**config.mk**
```make
export PLATFORM = ihp-sg13g2
export DESIGN_NAME = multibyte_add_seq
export DESIGN_NICKNAME = d
export VERILOG_FILES = /design/src/rtl/multibyte_add_seq.sv
export SDC_FILE = /design/constraint.sdc
export NUM_CORES = 1
export LEC_CHECK = 0
export ABC_AREA = 1
export BUFFER_PORTS_ARGS = -buffer_cell sg13g2_buf_2
export CORE_UTILIZATION = 30
export CTS_CLUSTER_DIAMETER = 150
export CTS_CLUSTER_SIZE = 6
export DETAILED_ROUTE_END_ITERATION = 8
export GPL_TIMING_DRIVEN = 0
export RECOVER_POWER = 100
export SLEW_MARGIN = 20
export SYNTH_ARGS = -nofsm -noshare
export SYNTH_HDL_FRONTEND = slang
export SYNTH_SLANG_ARGS = --single-unit
```
**constraint.sdc**
```tcl
create_clock -name clk -period 4 [get_ports clk]
set_input_delay 0.4 -clock clk [delete_from_list [all_inputs] [get_ports clk]]
set_output_delay 0.4 -clock clk [all_outputs]
set_load 0.005 [all_outputs]
```
**src/rtl/multibyte_add_seq.sv**
```systemverilog
// Wide adder built from one shared 8-bit ripple-carry adder, one byte per cycle.
// Optional subtract mode is enabled by defining MULTIBYTE_ADD_SUB_EN (adds port op).

module adder (
    input  logic [7:0] a,
    input  logic [7:0] b,
    input  logic       cin,
    output logic [7:0] s,
    output logic       cout
);
    logic [8:0] c;

    always_comb begin
        c[0] = cin;
        for (int i = 0; i < 8; i++) begin
            s[i]   = a[i] ^ b[i] ^ c[i];
            c[i+1] = (a[i] & b[i]) | (c[i] & (a[i] ^ b[i]));
        end
        cout = c[8];
    end
endmodule

module multibyte_add_seq #(
    parameter int NBYTES = 4
) (
    input  logic                clk,
    input  logic                rst,
    input  logic                start,
    input  logic [8*NBYTES-1:0] a,
    input  logic [8*NBYTES-1:0] b,
    input  logic                cin,
`ifdef MULTIBYTE_ADD_SUB_EN
    input  logic                op,
`endif
    output logic [8*NBYTES-1:0] sum,
    output logic                cout,
    output logic                busy,
    output logic                done
);
    localparam int W  = 8 * NBYTES;
    localparam int IW = $clog2(NBYTES);

    typedef enum logic [1:0] {
        IDLE = 2'd0,
        RUN  = 2'd1,
        DONE = 2'd2
    } state_t;

    state_t        state, state_next;
    logic [W-1:0]  a_lat, b_lat, acc, merged;
    logic [IW-1:0] idx;
    logic          carry;
    logic [7:0]    a_slice, b_slice, add_s;
    logic          add_cout;
    logic          last;
`ifdef MULTIBYTE_ADD_SUB_EN
    logic          op_lat;
`endif

    assign last = (idx == IW'(NBYTES - 1));
    assign busy = (state == RUN);
    assign done = (state == DONE);

    always_comb begin
        a_slice = a_lat[8*idx +: 8];
        b_slice = b_lat[8*idx +: 8];
`ifdef MULTIBYTE_ADD_SUB_EN
        // Subtraction as a + ~b + 1; the +1 comes from the preset carry register.
        if (op_lat) b_slice = ~b_slice;
`endif
    end

    adder u_adder (
        .a    (a_slice),
        .b    (b_slice),
        .cin  (carry),
        .s    (add_s),
        .cout (add_cout)
    );

    // Final slice is merged here so sum can load in the same edge as the last add.
    always_comb begin
        merged = acc;
        merged[8*idx +: 8] = add_s;
    end

    always_ff @(posedge clk) begin
        if (rst) state <= IDLE;
        else     state <= state_next;
    end

    always_comb begin
        state_next = state;
        case (state)
            IDLE:    if (start) state_next = RUN;
            RUN:     if (last)  state_next = DONE;
            DONE:    state_next = IDLE;
            default: state_next = IDLE;
        endcase
    end

    always_ff @(posedge clk) begin
        if (rst) begin
            a_lat  <= '0;
            b_lat  <= '0;
            acc    <= '0;
            idx    <= '0;
            carry  <= 1'b0;
            sum    <= '0;
            cout   <= 1'b0;
`ifdef MULTIBYTE_ADD_SUB_EN
            op_lat <= 1'b0;
`endif
        end else begin
            case (state)
                IDLE: begin
                    if (start) begin
                        a_lat <= a;
                        b_lat <= b;
                        acc   <= '0;
                        idx   <= '0;
`ifdef MULTIBYTE_ADD_SUB_EN
                        op_lat <= op;
                        carry  <= op ? 1'b1 : cin;
`else
                        carry  <= cin;
`endif
                    end
                end
                RUN: begin
                    acc   <= merged;
                    carry <= add_cout;
                    if (last) begin
                        sum  <= merged;
                        cout <= add_cout;
                        idx  <= '0;
                    end else begin
                        idx  <= idx + 1'b1;
                    end
                end
                default: ;
            endcase
        end
    end
endmodule

```
**ihp-sg13g2_excerpts/config.mk**
```make
# Excerpt of ihp-sg13g2/config.mk
# A value set with ?= is a default, which the design's own settings replace.
export DONT_USE_CELLS += \
sg13g2_lgcp_1 \
sg13g2_sighold \
sg13g2_slgcp_1 \
sg13g2_dfrbp_2
export CORE_MARGIN ?= 17.5
export PLACE_DENSITY ?= 0.65
export MIN_ROUTING_LAYER    ?= Metal2
export MAX_ROUTING_LAYER    ?= Metal5
```
**ihp-sg13g2_excerpts/tech.lef**
```lef
# Excerpt of ihp-sg13g2/lef/sg13g2_tech.lef
LAYER Metal1
  TYPE ROUTING ;
  DIRECTION HORIZONTAL ;
  PITCH 0.42 ;
  WIDTH 0.16 ;
END Metal1
LAYER Metal2
  TYPE ROUTING ;
  DIRECTION VERTICAL ;
  PITCH 0.48 ;
  WIDTH 0.20 ;
END Metal2
LAYER Metal3
  TYPE ROUTING ;
  DIRECTION HORIZONTAL ;
  PITCH 0.42 ;
  WIDTH 0.20 ;
END Metal3
LAYER Metal4
  TYPE ROUTING ;
  DIRECTION VERTICAL ;
  PITCH 0.48 ;
  WIDTH 0.20 ;
END Metal4
LAYER Metal5
  TYPE ROUTING ;
  DIRECTION HORIZONTAL ;
  PITCH 0.42 ;
  WIDTH 0.20 ;
END Metal5
# Excerpt of ihp-sg13g2/lef/sg13g2_stdcell.lef
SITE CoreSite
  CLASS CORE ;
  SIZE 0.48 BY 3.78 ;
END CoreSite
```
**ihp-sg13g2_excerpts/setRC.tcl**
```tcl
# Excerpt of ihp-sg13g2/setRC.tcl
# Resistance in kohm and capacitance in pF, per um of wire. Final timing uses extracted values instead.
set_layer_rc -layer Metal2 -resistance 2.53519E-03 -capacitance 1.69121E-04
set_layer_rc -layer Metal3 -resistance 1.54329E-03 -capacitance 1.82832E-04
set_layer_rc -layer Metal4 -resistance 6.31424E-04 -capacitance 1.66454E-04
set_layer_rc -layer Metal5 -resistance 6.84051E-04 -capacitance 8.57431E-05
set_wire_rc -signal -resistance 2.07259E-03 -capacitance 1.73072E-04
set_wire_rc -clock -resistance 2.48603E-03 -capacitance 1.44812E-04
```
**ihp-sg13g2_excerpts/cells.lib**
```liberty
/* Parts of the Liberty data used for synthesis and timing (excerpt, values as in the source). It
   holds, for a selection of cell families, the type with the most instances after synthesis of the
   first run. Some cells of the worst setup path after synthesis of the first run are included. Some
   of that path's arcs have their delay table, with only the index points near the path's slews and
   loads. Where several tables fit an arc's edges, the slowest sets its delay; tables that set no
   delay on this path are left out. Further tables are examples, with their first few index points
   only. Other cells, attributes and tables are omitted. */
/* ihp-sg13g2/lib/sg13g2_stdcell_typ_1p20V_25C.lib */
library (sg13g2_stdcell_typ_1p20V_25C) {
  delay_model : table_lookup;
  capacitive_load_unit (1,pf);
  leakage_power_unit : "1pW";
  time_unit : "1ns";
  voltage_unit : "1V";
  nom_temperature : 25;
  nom_voltage : 1.2;
  operating_conditions (sg13g2_stdcell_typ_1p20V_25C) {
    process : 1;
    temperature : 25;
    voltage : 1.2;
  }
  lu_table_template (TIMING_DELAY_7x7ds1) {
    variable_1 : input_net_transition;
    variable_2 : total_output_net_capacitance;
  }
  power_lut_template (passive_POWER_7x1ds1) {
    variable_1 : input_transition_time;
  }
  cell (sg13g2_a21oi_1) {
    area : 9.072;
    cell_leakage_power : 114.477;
    pin (Y) {
      direction : "output";
      function : "!((A1*A2)+B1)";
    }
    pin (A1) {
      direction : "input";
      capacitance : 0.00301392;
    }
    pin (A2) {
      direction : "input";
      capacitance : 0.00304949;
    }
    pin (B1) {
      direction : "input";
      capacitance : 0.00287829;
    }
  }
  cell (sg13g2_a21oi_2) {
    area : 14.5152;
    pin (Y) {
      direction : "output";
      function : "!((A1*A2)+B1)";
      timing () {
        related_pin : "A1";
        timing_sense : negative_unate;
        timing_type : combinational;
        cell_rise (TIMING_DELAY_7x7ds1) {
          index_1 ("0.0186, 0.0966");
          index_2 ("0.001, 0.0468");
          values ( \
            "0.0426892, 0.17852", \
            "0.0672979, 0.210893" \
          );
        }
      }
    }
    pin (A1) {
      direction : "input";
      capacitance : 0.00581304;
    }
    pin (A2) {
      direction : "input";
      capacitance : 0.00608028;
    }
    pin (B1) {
      direction : "input";
      capacitance : 0.00564011;
    }
  }
  cell (sg13g2_buf_16) {
    area : 45.36;
    pin (X) {
      direction : "output";
      function : "A";
      timing () {
        related_pin : "A";
        timing_sense : positive_unate;
        timing_type : combinational;
        cell_fall (TIMING_DELAY_7x7ds1) {
          index_1 ("0.0186, 0.0966");
          index_2 ("0.001, 0.3744");
          values ( \
            "0.0631229, 0.12956", \
            "0.100157, 0.167888" \
          );
        }
      }
    }
    pin (A) {
      direction : "input";
      capacitance : 0.0170499;
    }
  }
  cell (sg13g2_dfrbpq_1) {
    area : 48.9888;
    cell_leakage_power : 510.516;
    pin (Q) {
      direction : "output";
      function : "IQ";
      timing () {
        related_pin : "CLK";
        timing_sense : non_unate;
        timing_type : rising_edge;
        cell_fall (TIMING_DELAY_7x7ds1) {
          index_1 ("0.0186, 0.0966");
          index_2 ("0.001, 0.0234");
          values ( \
            "0.154285, 0.209118", \
            "0.191894, 0.246853" \
          );
        }
      }
    }
    pin (CLK) {
      direction : "input";
      capacitance : 0.00276968;
      internal_power () {
        rise_power (passive_POWER_7x1ds1) {
          index_1 ("0.0186, 0.0966");
          values ( \
            "0.0110468, 0.0106605" \
          );
        }
      }
    }
    pin (D) {
      direction : "input";
      capacitance : 0.00141962;
    }
    pin (RESET_B) {
      direction : "input";
      capacitance : 0.00508666;
    }
    ff (IQ,IQN) {
      clear : "RESET_B'";
      clocked_on : "CLK";
      next_state : "D";
    }
  }
  cell (sg13g2_inv_1) {
    area : 5.4432;
    cell_leakage_power : 63.0032;
    pin (Y) {
      direction : "output";
      function : "!(A)";
    }
    pin (A) {
      direction : "input";
      capacitance : 0.00286745;
    }
  }
  cell (sg13g2_nand2b_1) {
    area : 9.072;
    pin (Y) {
      direction : "output";
      function : "!(!A_N*B)";
      timing () {
        related_pin : "A_N";
        timing_sense : positive_unate;
        timing_type : combinational;
        cell_rise (TIMING_DELAY_7x7ds1) {
          index_1 ("0.0186, 0.0966, 0.174");
          index_2 ("0.001, 0.0234");
          values ( \
            "0.0520899, 0.117563", \
            "0.0854411, 0.151485", \
            "0.106475, 0.173123" \
          );
        }
      }
    }
    pin (A_N) {
      direction : "input";
      capacitance : 0.00224218;
    }
    pin (B) {
      direction : "input";
      capacitance : 0.00302537;
    }
  }
  cell (sg13g2_nor2_2) {
    area : 10.8864;
    pin (Y) {
      direction : "output";
      function : "!(A+B)";
      timing () {
        related_pin : "A";
        timing_sense : negative_unate;
        timing_type : combinational;
        cell_rise (TIMING_DELAY_7x7ds1) {
          index_1 ("0.0186, 0.0966");
          index_2 ("0.001, 0.0234, 0.039");
          values ( \
            "0.0393946, 0.106203, 0.15156", \
            "0.0627281, 0.136898, 0.183051" \
          );
        }
      }
    }
    pin (A) {
      direction : "input";
      capacitance : 0.00580332;
    }
    pin (B) {
      direction : "input";
      capacitance : 0.00560432;
    }
  }
  cell (sg13g2_o21ai_1) {
    area : 9.072;
    cell_leakage_power : 126.64;
    pin (Y) {
      direction : "output";
      function : "!((A1+A2)*B1)";
      timing () {
        related_pin : "B1";
        timing_sense : negative_unate;
        timing_type : combinational;
        when : "(!A1 * A2)";
        cell_rise (TIMING_DELAY_7x7ds1) {
          index_1 ("0.0186, 0.0966");
          index_2 ("0.001, 0.0234, 0.039");
          values ( \
            "0.0262113, 0.103863, 0.156151", \
            "0.049992, 0.147256, 0.200681" \
          );
        }
      }
    }
    pin (A1) {
      direction : "input";
      capacitance : 0.00337155;
    }
    pin (A2) {
      direction : "input";
      capacitance : 0.0033406;
    }
    pin (B1) {
      direction : "input";
      capacitance : 0.00320963;
    }
  }
}
```
# After elaboration in Yosys (flattened, before gate mapping)
# Index checks and enable logic that the tools add are counted.
# W data, S select, Z words.
# op_classes
mux	11
n_div	0
multipliers	0
n_lt_le_gt_ge	0
reduce_logical	6
bitwise	40
add_sub_neg	2
eq_ne	5
shifts	4
# ops
operator	count
$pmux W32 S2	1
$shiftx A32 B6 Y8	2
$neg A5 Y34	1
$shift A8 B34 Y32 const A	1
$shiftx A8 B34 Y32	1
$bwmux W32	1
$mux W32	1
$and A1 B1 Y1	16
$xor A1 B1 Y1	16
$mux W2	4
$or A1 B1 Y1	8
$pmux W2 S2	2
$reduce_and A2 Y1	4
$eq A2 B2 Y1 const B	2
$add A2 B1 Y2 const B	1
$eq A2 B1 Y1 const B	1
$logic_not A2 Y1	1
$ne A2 B1 Y1 const B	1
$ne A2 B2 Y1 const B	1
$pmux W1 S2	1
$reduce_bool A2 Y1	1
$mux W1	1
# word_totals
regBits	134
wordCells	76
out_inout_bits	35
latch_bits	0
mem_bits_rw	0
romBits	0
mem_count	0

# Logic depth before layout (Yosys ltp)
# Gate-level depths: netlist of the first run.
# logic_depth
word_depth	20
ltp_mapped	23

# Modules after synthesis
# Synthesis of the first run repeated with hierarchy kept, for this count alone.
# unflattened
hier_cells	750
area_unflattened_um2	11810.6
# modules_own_cells
module	n_inst	area_per_inst_um2	cells_each
multibyte_add_seq	1	11338.9	706
adder	1	471.7	44

# Least setup slack after synthesis of the first run
# Ideal clock, no wire load.
# synth_path
kind	register -> register
from	register idx[1]
to	register acc[15]
setup_ns	0.124
path_stages_with_launch	22
arrival_time_ns	1.547
slack_ns	2.328
synth_period_minus_slack_ns	1.672
n_path_buf	1
cell_sequence	dfrbpq_1 > buf_16 > nor2_2 > nand2_2 > o21ai_1 > nand2b_1 > nand2_2 > nand2_2 > o21ai_1 > nand2_2 > nand2_2 > nand2_2 > nand2_2 > nand2_2 > nand2_2 > nand2_2 > nand2_2 > nand2_2 > nand3_1 > nand3_1 > nand3_1 > a21oi_2
# synth_via
elab_chain_len	20
word_cells_on_any_way	44
classes_between	1 x add/sub; 4 x shift; 2 x mux; 37 x bitwise
# synth_rtl
item	line_no	rtl
from (decl)	51	logic [IW-1:0] idx;
from (signal assigned)	138	idx <= idx + 1'b1;
$shiftx A32 B6 Y8, on equally long branches	65, 66	
$xor A1 B1 Y1	16, 17	
$and A1 B1 Y1	17	c[i+1] = (a[i] & b[i]) | (c[i] & (a[i] ^ b[i]));
$or A1 B1 Y1	17	
$and A1 B1 Y1	17	
$or A1 B1 Y1	17	
$and A1 B1 Y1	17	
$or A1 B1 Y1	17	
(+4 left out)	-	
$and A1 B1 Y1	17	
$or A1 B1 Y1	17	
$and A1 B1 Y1	17	
$or A1 B1 Y1	17	
$xor A1 B1 Y1	16	s[i] = a[i] ^ b[i] ^ c[i];
$shiftx A8 B34 Y32	84	merged[8*idx +: 8] = add_s;
$bwmux W32 (*)	84	
$pmux W32 S2 (*)	115	case (state)
to (signal assigned)	131	acc <= merged;
to (decl)	50	logic [W-1:0] a_lat, b_lat, acc, merged;
# Every way passes the cells marked *; elsewhere a longest branch is shown, timed or not.
# A chain may end at the register's enable or synchronous reset.

# Worst setup path after layout of the first run
# layout_path
from	register idx[1]
to	register sum[23]
# layout_via
elab_chain_len	19
word_cells_on_any_way	45
classes_between	1 x add/sub; 1 x eq/ne; 4 x shift; 1 x mux; 37 x bitwise; 1 x reduce/logical
# layout_rtl
item	line_no	rtl
$shiftx A32 B6 Y8, on equally long branches	65, 66	
$xor A1 B1 Y1	16, 17	
$and A1 B1 Y1	17	
$or A1 B1 Y1	17	
$and A1 B1 Y1	17	
$or A1 B1 Y1	17	
$and A1 B1 Y1	17	
$or A1 B1 Y1	17	
(+3 left out)	-	
$or A1 B1 Y1	17	
$and A1 B1 Y1	17	
$or A1 B1 Y1	17	
$and A1 B1 Y1	17	
$or A1 B1 Y1	17	
$xor A1 B1 Y1	16	
$shiftx A8 B34 Y32	84	
$bwmux W32	84	
to (signal assigned)	134	sum <= merged;
to (decl)	35	output logic [8*NBYTES-1:0] sum,
# Parallel ways exist; a longest one is shown, timed or not.

# Use of the excerpt's cells after synthesis of the first run
# synth_cells_by_type
cell_type	count	area_um2
dfrbpq_1	126	6172.6
inv_1	112	609.6
a21oi_1	111	1007.0
o21ai_1	103	934.4
nand2b_1	10	90.7
a21oi_2	7	101.6
nor2_2	3	32.7
buf_16	1	45.4
types not in the excerpt (17)	262	2258.0
all cells	735	11252.0

# Worst setup path after synthesis of the first run, arc by arc
# Ideal clock, no wire load.
# synth_launch
kind	register -> register
launch_clk_at_ns	0.0000
# synth_arcs
cell_type	arc	edge_in_out	in_slew_ns	load_pF	arc_delay_ns	t_out_ns
dfrbpq_1	CLK to Q	rise to fall	0.0000	0.0168	0.1839	0.1839
buf_16	A to X	fall to fall	0.0597	0.0400	0.0896	0.2735
nor2_2	A to Y	fall to rise	0.0248	0.0293	0.1259	0.3994
nand2_2	A to Y	rise to fall	0.1411	0.0031	0.0617	0.4612
o21ai_1	B1 to Y	fall to rise	0.0435	0.0053	0.0498	0.5110
nand2b_1	A_N to Y	rise to rise	0.0941	0.0057	0.0982	0.6092
nand2_2	A to Y	rise to fall	0.0446	0.0086	0.0526	0.6618
nand2_2	A to Y	fall to rise	0.0424	0.0093	0.0394	0.7012
o21ai_1	A1 to Y	rise to fall	0.0375	0.0106	0.0942	0.7955
nand2_2	A to Y	fall to rise	0.0816	0.0057	0.0442	0.8396
nand2_2	A to Y	rise to fall	0.0382	0.0106	0.0551	0.8947
nand2_2	A to Y	fall to rise	0.0466	0.0057	0.0348	0.9295
nand2_2	A to Y	rise to fall	0.0382	0.0106	0.0551	0.9846
nand2_2	A to Y	fall to rise	0.0466	0.0057	0.0348	1.0193
nand2_2	A to Y	rise to fall	0.0382	0.0106	0.0551	1.0744
nand2_2	A to Y	fall to rise	0.0466	0.0057	0.0348	1.1092
nand2_2	A to Y	rise to fall	0.0382	0.0106	0.0551	1.1643
nand2_2	A to Y	fall to rise	0.0467	0.0058	0.0350	1.1993
nand3_1	A to Y	rise to fall	0.0384	0.0116	0.1161	1.3154
nand3_1	B to Y	fall to rise	0.1218	0.0058	0.0805	1.3959
nand3_1	A to Y	rise to fall	0.0599	0.0059	0.0884	1.4842
a21oi_2	A1 to Y	fall to rise	0.0787	0.0014	0.0629	1.5472
# synth_path_end
arrival_time_ns	1.5472
t_required_ns	3.8756
slack_ns	2.3285

==> results.toml, run 1 <==
[detailed_routing]
wl_metal2_mm = 13.7
dr.first_iter.drc_count = 282
dr.pass1.iters = 4
wl_metal4_um = 557
wl_mm = 27.3
wl_per_cell_um = 25.8
route.detailed.drc = 0
metal3_length_mm = 13.1
routed-via-count = 5627
ant_nets = 0
avgViaCountPerCell = 5.31

[setup_path]
r2r_end = "sum[23]$_SDFFE_PP0P_"
crit_buf_inv = 5
critPathMaxStageDelay_ns = 0.38
worstPathRequired_ns = 4.23
cp.depth = 22
crit_path_max_fanout = 8
crit_path_top_delay_cell = "dlygate4sd3_1"
crit_family = "simple AND/OR/NAND/NOR gates"
startpoint_type = "register"
path_cells = "dlygate4sd3_1 > buf_1 > inv_1 > nor2_1 > buf_1 > buf_1 > a22oi_1 > and2_1 > xor2_1 > nand2_2 > nand2_1 > nand2_2 > nand2_1 > nand2_2 > nand2_1 > nand2_2 > nand2_1 > nand2_1 > nand3_1 > nand3_1 > nand3_1 > o21ai_1"
rrSetupSlack_ns = 0.92
r2r-start = "idx[1]$_SDFFE_PP0P_"
crit_type = "register to register"
crit_top_cell = "nand2_1"
worstPathArrival_ns = 3.31
cp-end-kind = "register"
rr_worst_depth = 22

[sta]
relSlewSlack = 0.851
hold_viol_final = 0
rsz0062_at_grt = "false"
fmax_mhz = 325
fin_ws_ns = 0.925
timing.hold.ws_ns = 0.230
fin_crit_ns = 3.08
worstMarginPinSlew_ns = 0.374
drv_slew = 0
tns_ns = 0
finalSetupViolCount = 0
fin_skew_ns = 0.0135
finalCritPeriodShare = 0.769
drv_fanout = 1

[die]
row_count = 50
die_w_um = 229
die_area_um2 = 52300
die_h_um = 229
start_util = 0.309
io_pins = 103
taps = 0
core_um2 = 36500

[yosys]
synth_area_leader_cell = "dfrbpq_1"
syn_inst = 735
synth-seq-area-share = 0.549
synth_top_area_frac = 0.549
synth.avg_cell_area_um2 = 15.3
synth.most_common_cell = "dfrbpq_1"
ys_warn_count = 1
synth_common_cells = "dfrbpq_1 (126), inv_1 (112), a21oi_1 (111)"
synth_top_cells_by_area = "dfrbpq_1 (55%), a21oi_1 (8.9%), o21ai_1 (8.3%)"
synth_area_um2 = 11300
synth_cell_types = 25
ys_ff_latch = 126
synth_ff_type = "dfrbpq_1"

[placement]
port_buffers = 102
preCtsSetupSlack_ns = 1.45
gp_congestion = 0.529
dp_cells = 1009
placed_area_um2 = 13400
dp_hpwl_mm = 21.8

[hold_path]
whs_path_depth = 3
hp-class = "primary input to register"
min_delay_worst_endpoint = "a_lat[19]$_SDFFE_PP0P_"
hold_start = "a[19]"

[clock_tree]
cts.clk_slew.worst_paths_ns = 0.02
cts_resized = 0
hold_buffers = 0
root_buffer = "buf_8"
postCtsSetupBuffers = 0
clk_latency_ns = 0.38
clockBufferDepth = 3
cts_buffers = 49
cts_tree = "built"
htreeDepth = 5
clock-sinks = 126

[grt]
grt_max_degree = 17
grt_util_all_layers = 0.0712
antenna_found_initial = 0
grt_pass1_wl_mm = 41.7
grt_pass1_vias = 6064
overflow = 0

[layout]
seq_area_um2 = 6170
finalNetCount = 1128
stdcell_area_um2 = 14800
drive_above_1_share = 0.125
fin_cells = 1060
multi_input_area_um2 = 3960
area_delta_synth_final_pct = 31.4
antenna_cells = 0
fillers = 2321

[power_and_ir_drop]
switchingPower_uw = 702
vdd_drop_max_uv = 4380
powerDensity_nw_per_um2 = 255
p_leak_nw = 1420
seq_power_share = 0.479
swShare = 0.186
combPwrFrac = 0.077
internal_power_mw = 3.07
clockPowerShare = 0.444

[status]
violations = "fanout limit"
status = "finished with violations"

[run]
cap_viol_max_count = 0
-- registers in the layout, indices dropped and copies added, names as in the netlist --
name / flops
state: 2
cout: 1
acc: 24
a_lat: 32
sum: 32
idx: 2
b_lat: 32
carry: 1
-- cells in the final DEF, fill, tap and decap left out --
cell type      count
nand2_1           94
or2_1              5
buf_8             35
buf_16            16
nor4_1             1
nor2_2             1
nand2_2            8
a21oi_1          115
dfrbpq_1         126
tiehi            126
nand3_1           17
nor2b_1            5
nor2_1            33
nand2b_1          10
a22oi_1           25
dlygate4sd3_1      1
buf_1            127
a21oi_2            3
o21ai_1          103
xnor2_1            3
xor2_1            10
buf_2             69
and2_1            11
a21o_1             1
inv_1            115
-- logic make-up (layout without fill, tap and decap cells) --
| family | Yosys count | in the layout | synth area share |
|---|---|---|---|
| AOI/OAI and AO/OA | 247 | 247 | 0.207 |
| and+or+nand+nor | 185 | 185 | 0.133 |
| buffers and inverters | 163 | 363 | 0.0943 |
| DFF | 126 | 126 | 0.549 |
| xor gates and xnor gates | 13 | 13 | 0.0168 |
| other | 1 | 126 | 0.000645 |
-- worst max-delay path by stage --
stage / start / endpoint / slack (ns)
finish: idx[1]$_SDFFE_PP0P_ / sum[23]$_SDFFE_PP0P_ / 0.92
global route: idx[1]$_SDFFE_PP0P_ / sum[23]$_SDFFE_PP0P_ / 0.65
CTS: idx[1]$_SDFFE_PP0P_ / sum[6]$_SDFFE_PP0P_ / 1.45
detailed placement: idx[1]$_SDFFE_PP0P_ / sum[6]$_SDFFE_PP0P_ / 1.45
global placement: idx[0]$_SDFFE_PP0P_ / acc[6]$_SDFFE_PP0P_ / 1.90
floorplan: idx[1]$_SDFFE_PP0P_ / acc[15]$_SDFFE_PP0P_ / 2.33
-- per-stage QoR --
step                power (mW)  utilization
floorplan                 1.99            -
global placement          2.09        0.359
detailed placement        2.11        0.368
CTS                       3.78        0.410
global route              3.89        0.406
finish                    3.77        0.406
-- power by group through the flow --
stage | clock (mW) | combinational (mW) | sequential, mW
finish | 1.67 | 0.292 | 1.80
global route | 1.75 | 0.328 | 1.81
CTS | 1.68 | 0.294 | 1.80
detailed placement | 0 | 0.292 | 1.82
global placement | 0 | 0.270 | 1.82
floorplan | 0 | 0.180 | 1.81
-- layer usage --
| metal | share of wire | global-route usage |
|---|---|---|
| Metal2 | 0.50 | 0.164 |
| Metal3 | 0.48 | 0.124 |
| Metal4 | 0.020 | 0.000585 |
| Metal5 | 0 | 0 |
-- worst reg2reg max path, delay by kind of cell (launching register included) --
family | cells | stage delay, ns
simple gates | 14 | 1.31
flops | 1 | 0.17
compound gates | 2 | 0.22
buf+inv | 5 | 1.13
xor+xnor | 1 | 0.12
-- layout make-up --
| cell class | instances | area share |
|---|---|---|
| plain buffers | 50 | 0.0276 |
| clock buffers | 49 | 0.102 |
| clock inverters | 2 | 0.000736 |
| inverters | 113 | 0.0416 |
| multi-input cells | 445 | 0.268 |
| flip-flops and latches | 126 | 0.417 |
| tie cells | 126 | 0.0618 |
| repair buffers | 149 | 0.0813 |
Note: power is estimated with default switching activity, not from simulation.
==> run 2: changes to the inputs <==
Clock period 4 ns to 3.1 ns, I/O delays scaled along.
==> run 2 against run 1 <==
- the flow still finishes with violations (fanout limit)
- utilization rose by 0.16 points
- sequential cell count unchanged
- final area increased by 0.39%
- non-clock buffer count stayed put
- hold slack got worse by 0.087 ns
- count of clock-buffer cells in the layout is the same
- critical endpoint is now sum[6]$_SDFFE_PP0P_
- die area is the same
==> results.toml, run 2 (same netlist as run 1, synthesis figures left out) <==
[detailed_routing]
routed-via-count = 5615
wl_per_cell_um = 25.8
route.detailed.drc = 0
dr.first_iter.drc_count = 254
dr.pass1.iters = 4
metal3_length_mm = 13.1
avgViaCountPerCell = 5.30
wl_metal2_mm = 13.5
wl_metal4_um = 719
wl_mm = 27.3
ant_nets = 0

[layout]
largestRegisters = "a_lat (32), b_lat (32), sum (32)"
finalNetCount = 1128
drive_above_1_share = 0.131
layout_commonest_cell = "buf_1"
fillers = 2311
area_delta_synth_final_pct = 31.9
antenna_cells = 0
final_cell_mix = "buf_1 (128), dfrbpq_1 (126), tiehi (126)"
postLayoutCoreUtil = 0.407

[sta]
rsz0062_at_grt = "false"
finalSetupViolCount = 0
fmax_mhz = 371
drv_fanout = 1
finalCritPeriodShare = 0.870
relSlewSlack = 0.850
hold_viol_final = 0
fin_skew_ns = 0.0119
tns_ns = 0
drv_slew = 0
worstMarginPinSlew_ns = 0.377
fin_crit_ns = 2.70

[grt]
grt_pass1_wl_mm = 41.7
grt_util_all_layers = 0.0712
grt_max_degree = 17
grt_pass1_vias = 6064
antenna_found_initial = 0
overflow = 0

[setup_path]
cp-end-kind = "register"
crit_family = "buffers and inverters"
worstPathArrival_ns = 2.94
crit_type = "register to register"
startpoint_type = "register"
path_cells = "buf_16 > buf_1 > inv_1 > nor2_1 > buf_1 > buf_1 > buf_1 > buf_1 > a22oi_1 > and2_1 > xor2_1 > xnor2_1 > a21oi_2 > nand2_1 > o21ai_1"
crit_top_cell = "buf_1"
crit_path_top_delay_cell = "xnor2_1"
worstPathRequired_ns = 3.35
critPathMaxStageDelay_ns = 0.32
crit_buf_inv = 7
crit_path_max_fanout = 8

[die]
die_w_um = 229
taps = 0
start_util = 0.309
io_pins = 103
core_um2 = 36500
die_h_um = 229
row_count = 50
die_area_um2 = 52300

[power_and_ir_drop]
swShare = 0.187
clockPowerShare = 0.444
internal_power_mw = 3.96
vdd_drop_max_uv = 5650
seq_power_share = 0.478
p_leak_nw = 1420
combPwrFrac = 0.078
powerDensity_nw_per_um2 = 328
switchingPower_uw = 908

[hold_path]
hp-class = "primary input to register"

[clock_tree]
clock-sinks = 126
cts_buffers = 49
hold_buffers = 0
cts_resized = 0
htreeDepth = 5
postCtsSetupBuffers = 0
clk_latency_ns = 0.37
cts_tree = "built"
cts.clk_slew.worst_paths_ns = 0.02
root_buffer = "buf_8"
clockBufferDepth = 3

[placement]
dp_hpwl_mm = 21.8
gp_congestion = 0.529
port_buffers = 102

[status]
status = "finished with violations"
violations = "fanout limit"

[run]
cap_viol_max_count = 0
## run 2: cell types whose count changed in the layout (fill, tap and decap cells not counted), sizes merged
cell,before,now
dlygate4sd3,1,0
buf,247,248
## run 2: cell type report
class                           instances  area, µm²  share of cell area
Sequential cell                       126       6170               0.416
Multi-Input combinational cell        445       3990               0.269
Clock buffer                           49       1500               0.101
Timing Repair Buffer                  149       1200              0.0810
Tie cell                              126        914              0.0616
Inverter                              113        615              0.0414
Buffer                                 50        435              0.0293
Clock inverter                          2       10.9            0.000733
## run 2: path summary, 6_finish.rpt
kind | start | end | slack (ns) | cells after the start
setup reg to reg | idx[1]$_SDFFE_PP0P_ | sum[6]$_SDFFE_PP0P_ | 0.40 | 15
setup / recovery | idx[1]$_SDFFE_PP0P_ | sum[6]$_SDFFE_PP0P_ | 0.40 | 15
hold / removal | a[18] | a_lat[18]$_SDFFE_PP0P_ | 0.14 | 3
hold reg to reg | b_lat[19]$_SDFFE_PP0P_ | b_lat[19]$_SDFFE_PP0P_ | 0.29 | 2
## run 2: worst register-to-register path: cells and delay by family, from the launching register on
family,cells,stage delay [ns]
flip-flops,1,0.21
AND/OR/NAND/NOR,3,0.34
AO/OA/AOI/OAI,3,0.32
XOR/XNOR,2,0.45
buffers and inverters,7,1.25
## run 2: metal layers
metal	track usage	vias up	part of all wire
Metal5	0	-	0
Metal4	0.000585	0	0.026
Metal3	0.124	83	0.48
Metal2	0.164	2519	0.49
Metal1	-	3013	-
## run 2: power groups by stage
stage / Sequential [mW] / Combinational (mW) / Clock [mW]
6_report: 2.33 / 0.379 / 2.16
5_1_grt: 2.33 / 0.426 / 2.26
4_1_cts: 2.33 / 0.379 / 2.17
3_5_place_dp: 2.34 / 0.377 / 0
3_3_place_gp: 2.34 / 0.349 / 0
2_1_floorplan: 2.34 / 0.232 / 0
## run 2: through the flow
step / hold WS (ns) / area, µm² / power, mW / worst slack, ns / instances
floorplan: 0.266 / 12200 / 2.57 / 1.43 / 860
global placement: 0.277 / 13100 / 2.69 / 0.998 / 962
detailed placement: 0.279 / 13400 / 2.72 / 0.548 / 1009
CTS: 0.110 / 14900 / 4.88 / 0.548 / 1060
global route: 0.102 / 14800 / 5.02 / 0.178 / 1060
finish: 0.143 / 14800 / 4.87 / 0.402 / 1060
==> run 3: changes to the inputs <==
Settings changed: CORE_UTILIZATION 30 to 51, PLACE_DENSITY from default to 0.78.
Clock period 3.1 ns to 2.3 ns, I/O delays scaled along.
==> run 3 against run 2 <==
- the flow still finishes with violations (fanout limit)
- clock power up 33%
- register-to-register slack worse by 0.30 ns
- first-iteration DRC count up 45%
- die area down 36%
- critical path depth up 7
- critical path type unchanged
- final area up 0.73%
==> results.toml, run 3 (same netlist as run 1, synthesis figures left out) <==
[status]
status = "finished with violations"
violations = "fanout limit"

[die]
die_w_um = 184
die_h_um = 184
start_util = 0.530
io_pins = 103
taps = 0
core_um2 = 21200
die_area_um2 = 33700
row_count = 38

[hold_path]
hold_start = "a[10]"
hp-class = "primary input to register"
whs_path_depth = 3
min_delay_worst_endpoint = "a_lat[10]$_SDFFE_PP0P_"

[power_and_ir_drop]
p_leak_nw = 475
power_mw = 6.55
vdd_drop_max_uv = 8230
powerDensity_nw_per_um2 = 438

[setup_path]
critPathMaxStageDelay_ns = 0.20
cp-end-kind = "register"
rrSetupSlack_ns = 0.1
crit_buf_inv = 4
crit_path_max_fanout = 8
crit_family = "simple AND/OR/NAND/NOR gates"
path_cells = "buf_16 > buf_4 > nor2_2 > buf_1 > buf_2 > a22oi_1 > and2_2 > xor2_1 > nand2_2 > nand2_2 > nand2_2 > nand2_2 > nand2_2 > nand2_2 > nand2_2 > nand2_2 > nand2_2 > nand2_1 > nand2_2 > nand3_1 > nand3_1 > o21ai_1"
worstPathRequired_ns = 2.52
rr_worst_depth = 22
startpoint_type = "register"
worstPathArrival_ns = 2.42
r2r-start = "idx[1]$_SDFFE_PP0P_"
crit_path_top_delay_cell = "dfrbpq_2"
crit_top_cell = "nand2_2"
r2r_end = "sum[7]$_SDFFE_PP0P_"
crit_type = "register to register"

[sta]
fin_crit_ns = 2.20
drv_fanout = 1
finalSetupViolCount = 0
finalCritPeriodShare = 0.957
relSlewSlack = 0.867
drv_slew = 0
worstMarginPinSlew_ns = 0.334
hold_viol_final = 0
fmax_mhz = 454
fin_skew_ns = 0.00450
timing.hold.ws_ns = 0.0683

[placement]
gp_congestion = 0.511
port_buffers = 102
dp_cells = 1009
dp_hpwl_mm = 20.8

[layout]
antenna_cells = 0
final_cell_mix = "tiehi (126), dfrbpq_1 (124), buf_1 (121)"
area_delta_synth_final_pct = 32.9
fin_cells = 1064
postLayoutCoreUtil = 0.704
finalNetCount = 1132
drive_above_1_share = 0.153
layout_commonest_cell = "tiehi"
largestRegisters = "a_lat (32), b_lat (32), sum (32)"

[detailed_routing]
route.detailed.drc = 0
metal3_length_mm = 11.9
dr.first_iter.drc_count = 368
ant_nets = 0
dr.pass1.iters = 5
wl_metal4_mm = 1.43
wl_metal2_mm = 13.4
wl_per_cell_um = 25.2
routed-via-count = 5803
wl_mm = 26.8
avgViaCountPerCell = 5.45

[grt]
overflow = 0
grt_pass1_wl_mm = 40.7
grt_use_metal3 = 0.168
gr-usage-metal2 = 0.275
gr-usage-metal4 = 0.00146
grt_util_all_layers = 0.108
busiest_layer = "Metal2"
antenna_found_initial = 0
grt_max_degree = 17
grt_pass1_vias = 5895

[clock_tree]
root_buffer = "buf_8"
cts_buffers = 49
clk_latency_ns = 0.36
cts.clk_slew.worst_paths_ns = 0.02
htreeDepth = 5
clock-sinks = 126
clockBufferDepth = 3
cts_tree = "built"

[run]
cap_viol_max_count = 0
[run 3: layout make-up]
class                           instances  area [µm²]
Fill cell                            1068        6280
Sequential cell                       126        6180
Multi-Input combinational cell        445        4020
Clock buffer                           49        1500
Timing Repair Buffer                  153        1280
Tie cell                              126         914
Inverter                              113         622
Buffer                                 50         425
Clock inverter                          2        10.9
[run 3: metal layers]
layer | share of wire | vias to the layer above
Metal3 | 0.44 | 207
Metal4 | 0.053 | 9
Metal2 | 0.50 | 2569
Metal5 | 0.0025 | -
Metal1 | - | 3018
[run 3: repair_timing]
item | in CTS | in global routing
pin swaps | 2 | 4
endpoints found under the setup margin | 21 | 28
gates resized for setup | 3 | 14
hold buffers | 0 | 0
setup buffers | 2 | 2
[run 3: worst register-to-register path: stages (launching register included)]
cell,delay [ns]
dfrbpq_2,0.20
buf_16,0.07
buf_4,0.11
nor2_2,0.05
buf_1,0.11
buf_2,0.15
a22oi_1,0.12
and2_2,0.16
xor2_1,0.17
nand2_2,0.08
nand2_2,0.05
nand2_2,0.05
nand2_2,0.04
nand2_2,0.05
nand2_2,0.05
nand2_2,0.06
nand2_2,0.06
nand2_2,0.06
nand2_1,0.07
nand2_2,0.08
nand3_1,0.07
nand3_1,0.14
o21ai_1,0.08
[run 3: how the worst max path moves through the flow]
stage | end | cells after the start | slack, ns | start
3_5_place_dp | acc[6]$_SDFFE_PP0P_ | 19 | -0.20 | idx[1]$_SDFFE_PP0P_
4_1_cts | sum[7]$_SDFFE_PP0P_ | 24 | 0.01 | idx[1]$_SDFFE_PP0P_
2_1_floorplan | acc[15]$_SDFFE_PP0P_ | 21 | 0.63 | idx[1]$_SDFFE_PP0P_
5_1_grt | sum[7]$_SDFFE_PP0P_ | 24 | -0.02 | idx[1]$_SDFFE_PP0P_
3_3_place_gp | acc[6]$_SDFFE_PP0P_ | 19 | 0.21 | idx[0]$_SDFFE_PP0P_
6_report | sum[7]$_SDFFE_PP0P_ | 22 | 0.1 | idx[1]$_SDFFE_PP0P_
[run 3: power by group]
group	switching (mW)	total, mW	internal [mW]
logic	0.343	0.531	0.187
clock network	0.818	2.88	2.06
registers	0.0408	3.14	3.10
total	1.20	6.55	5.35
[run 3: per-stage QoR]
| stage | setup WS [ns] | instance area (µm²) | setup TNS, ns |
|---|---|---|---|
| after global placement | 0.211 | 13100 | 0 |
| after floorplan | 0.628 | 12200 | 0 |
| final | 0.0996 | 15000 | 0 |
| after detailed placement | -0.198 | 13400 | -2.17 |
| after CTS | 0.00970 | 15000 | 0 |
| after global routing | -0.0156 | 15000 | -0.0312 |
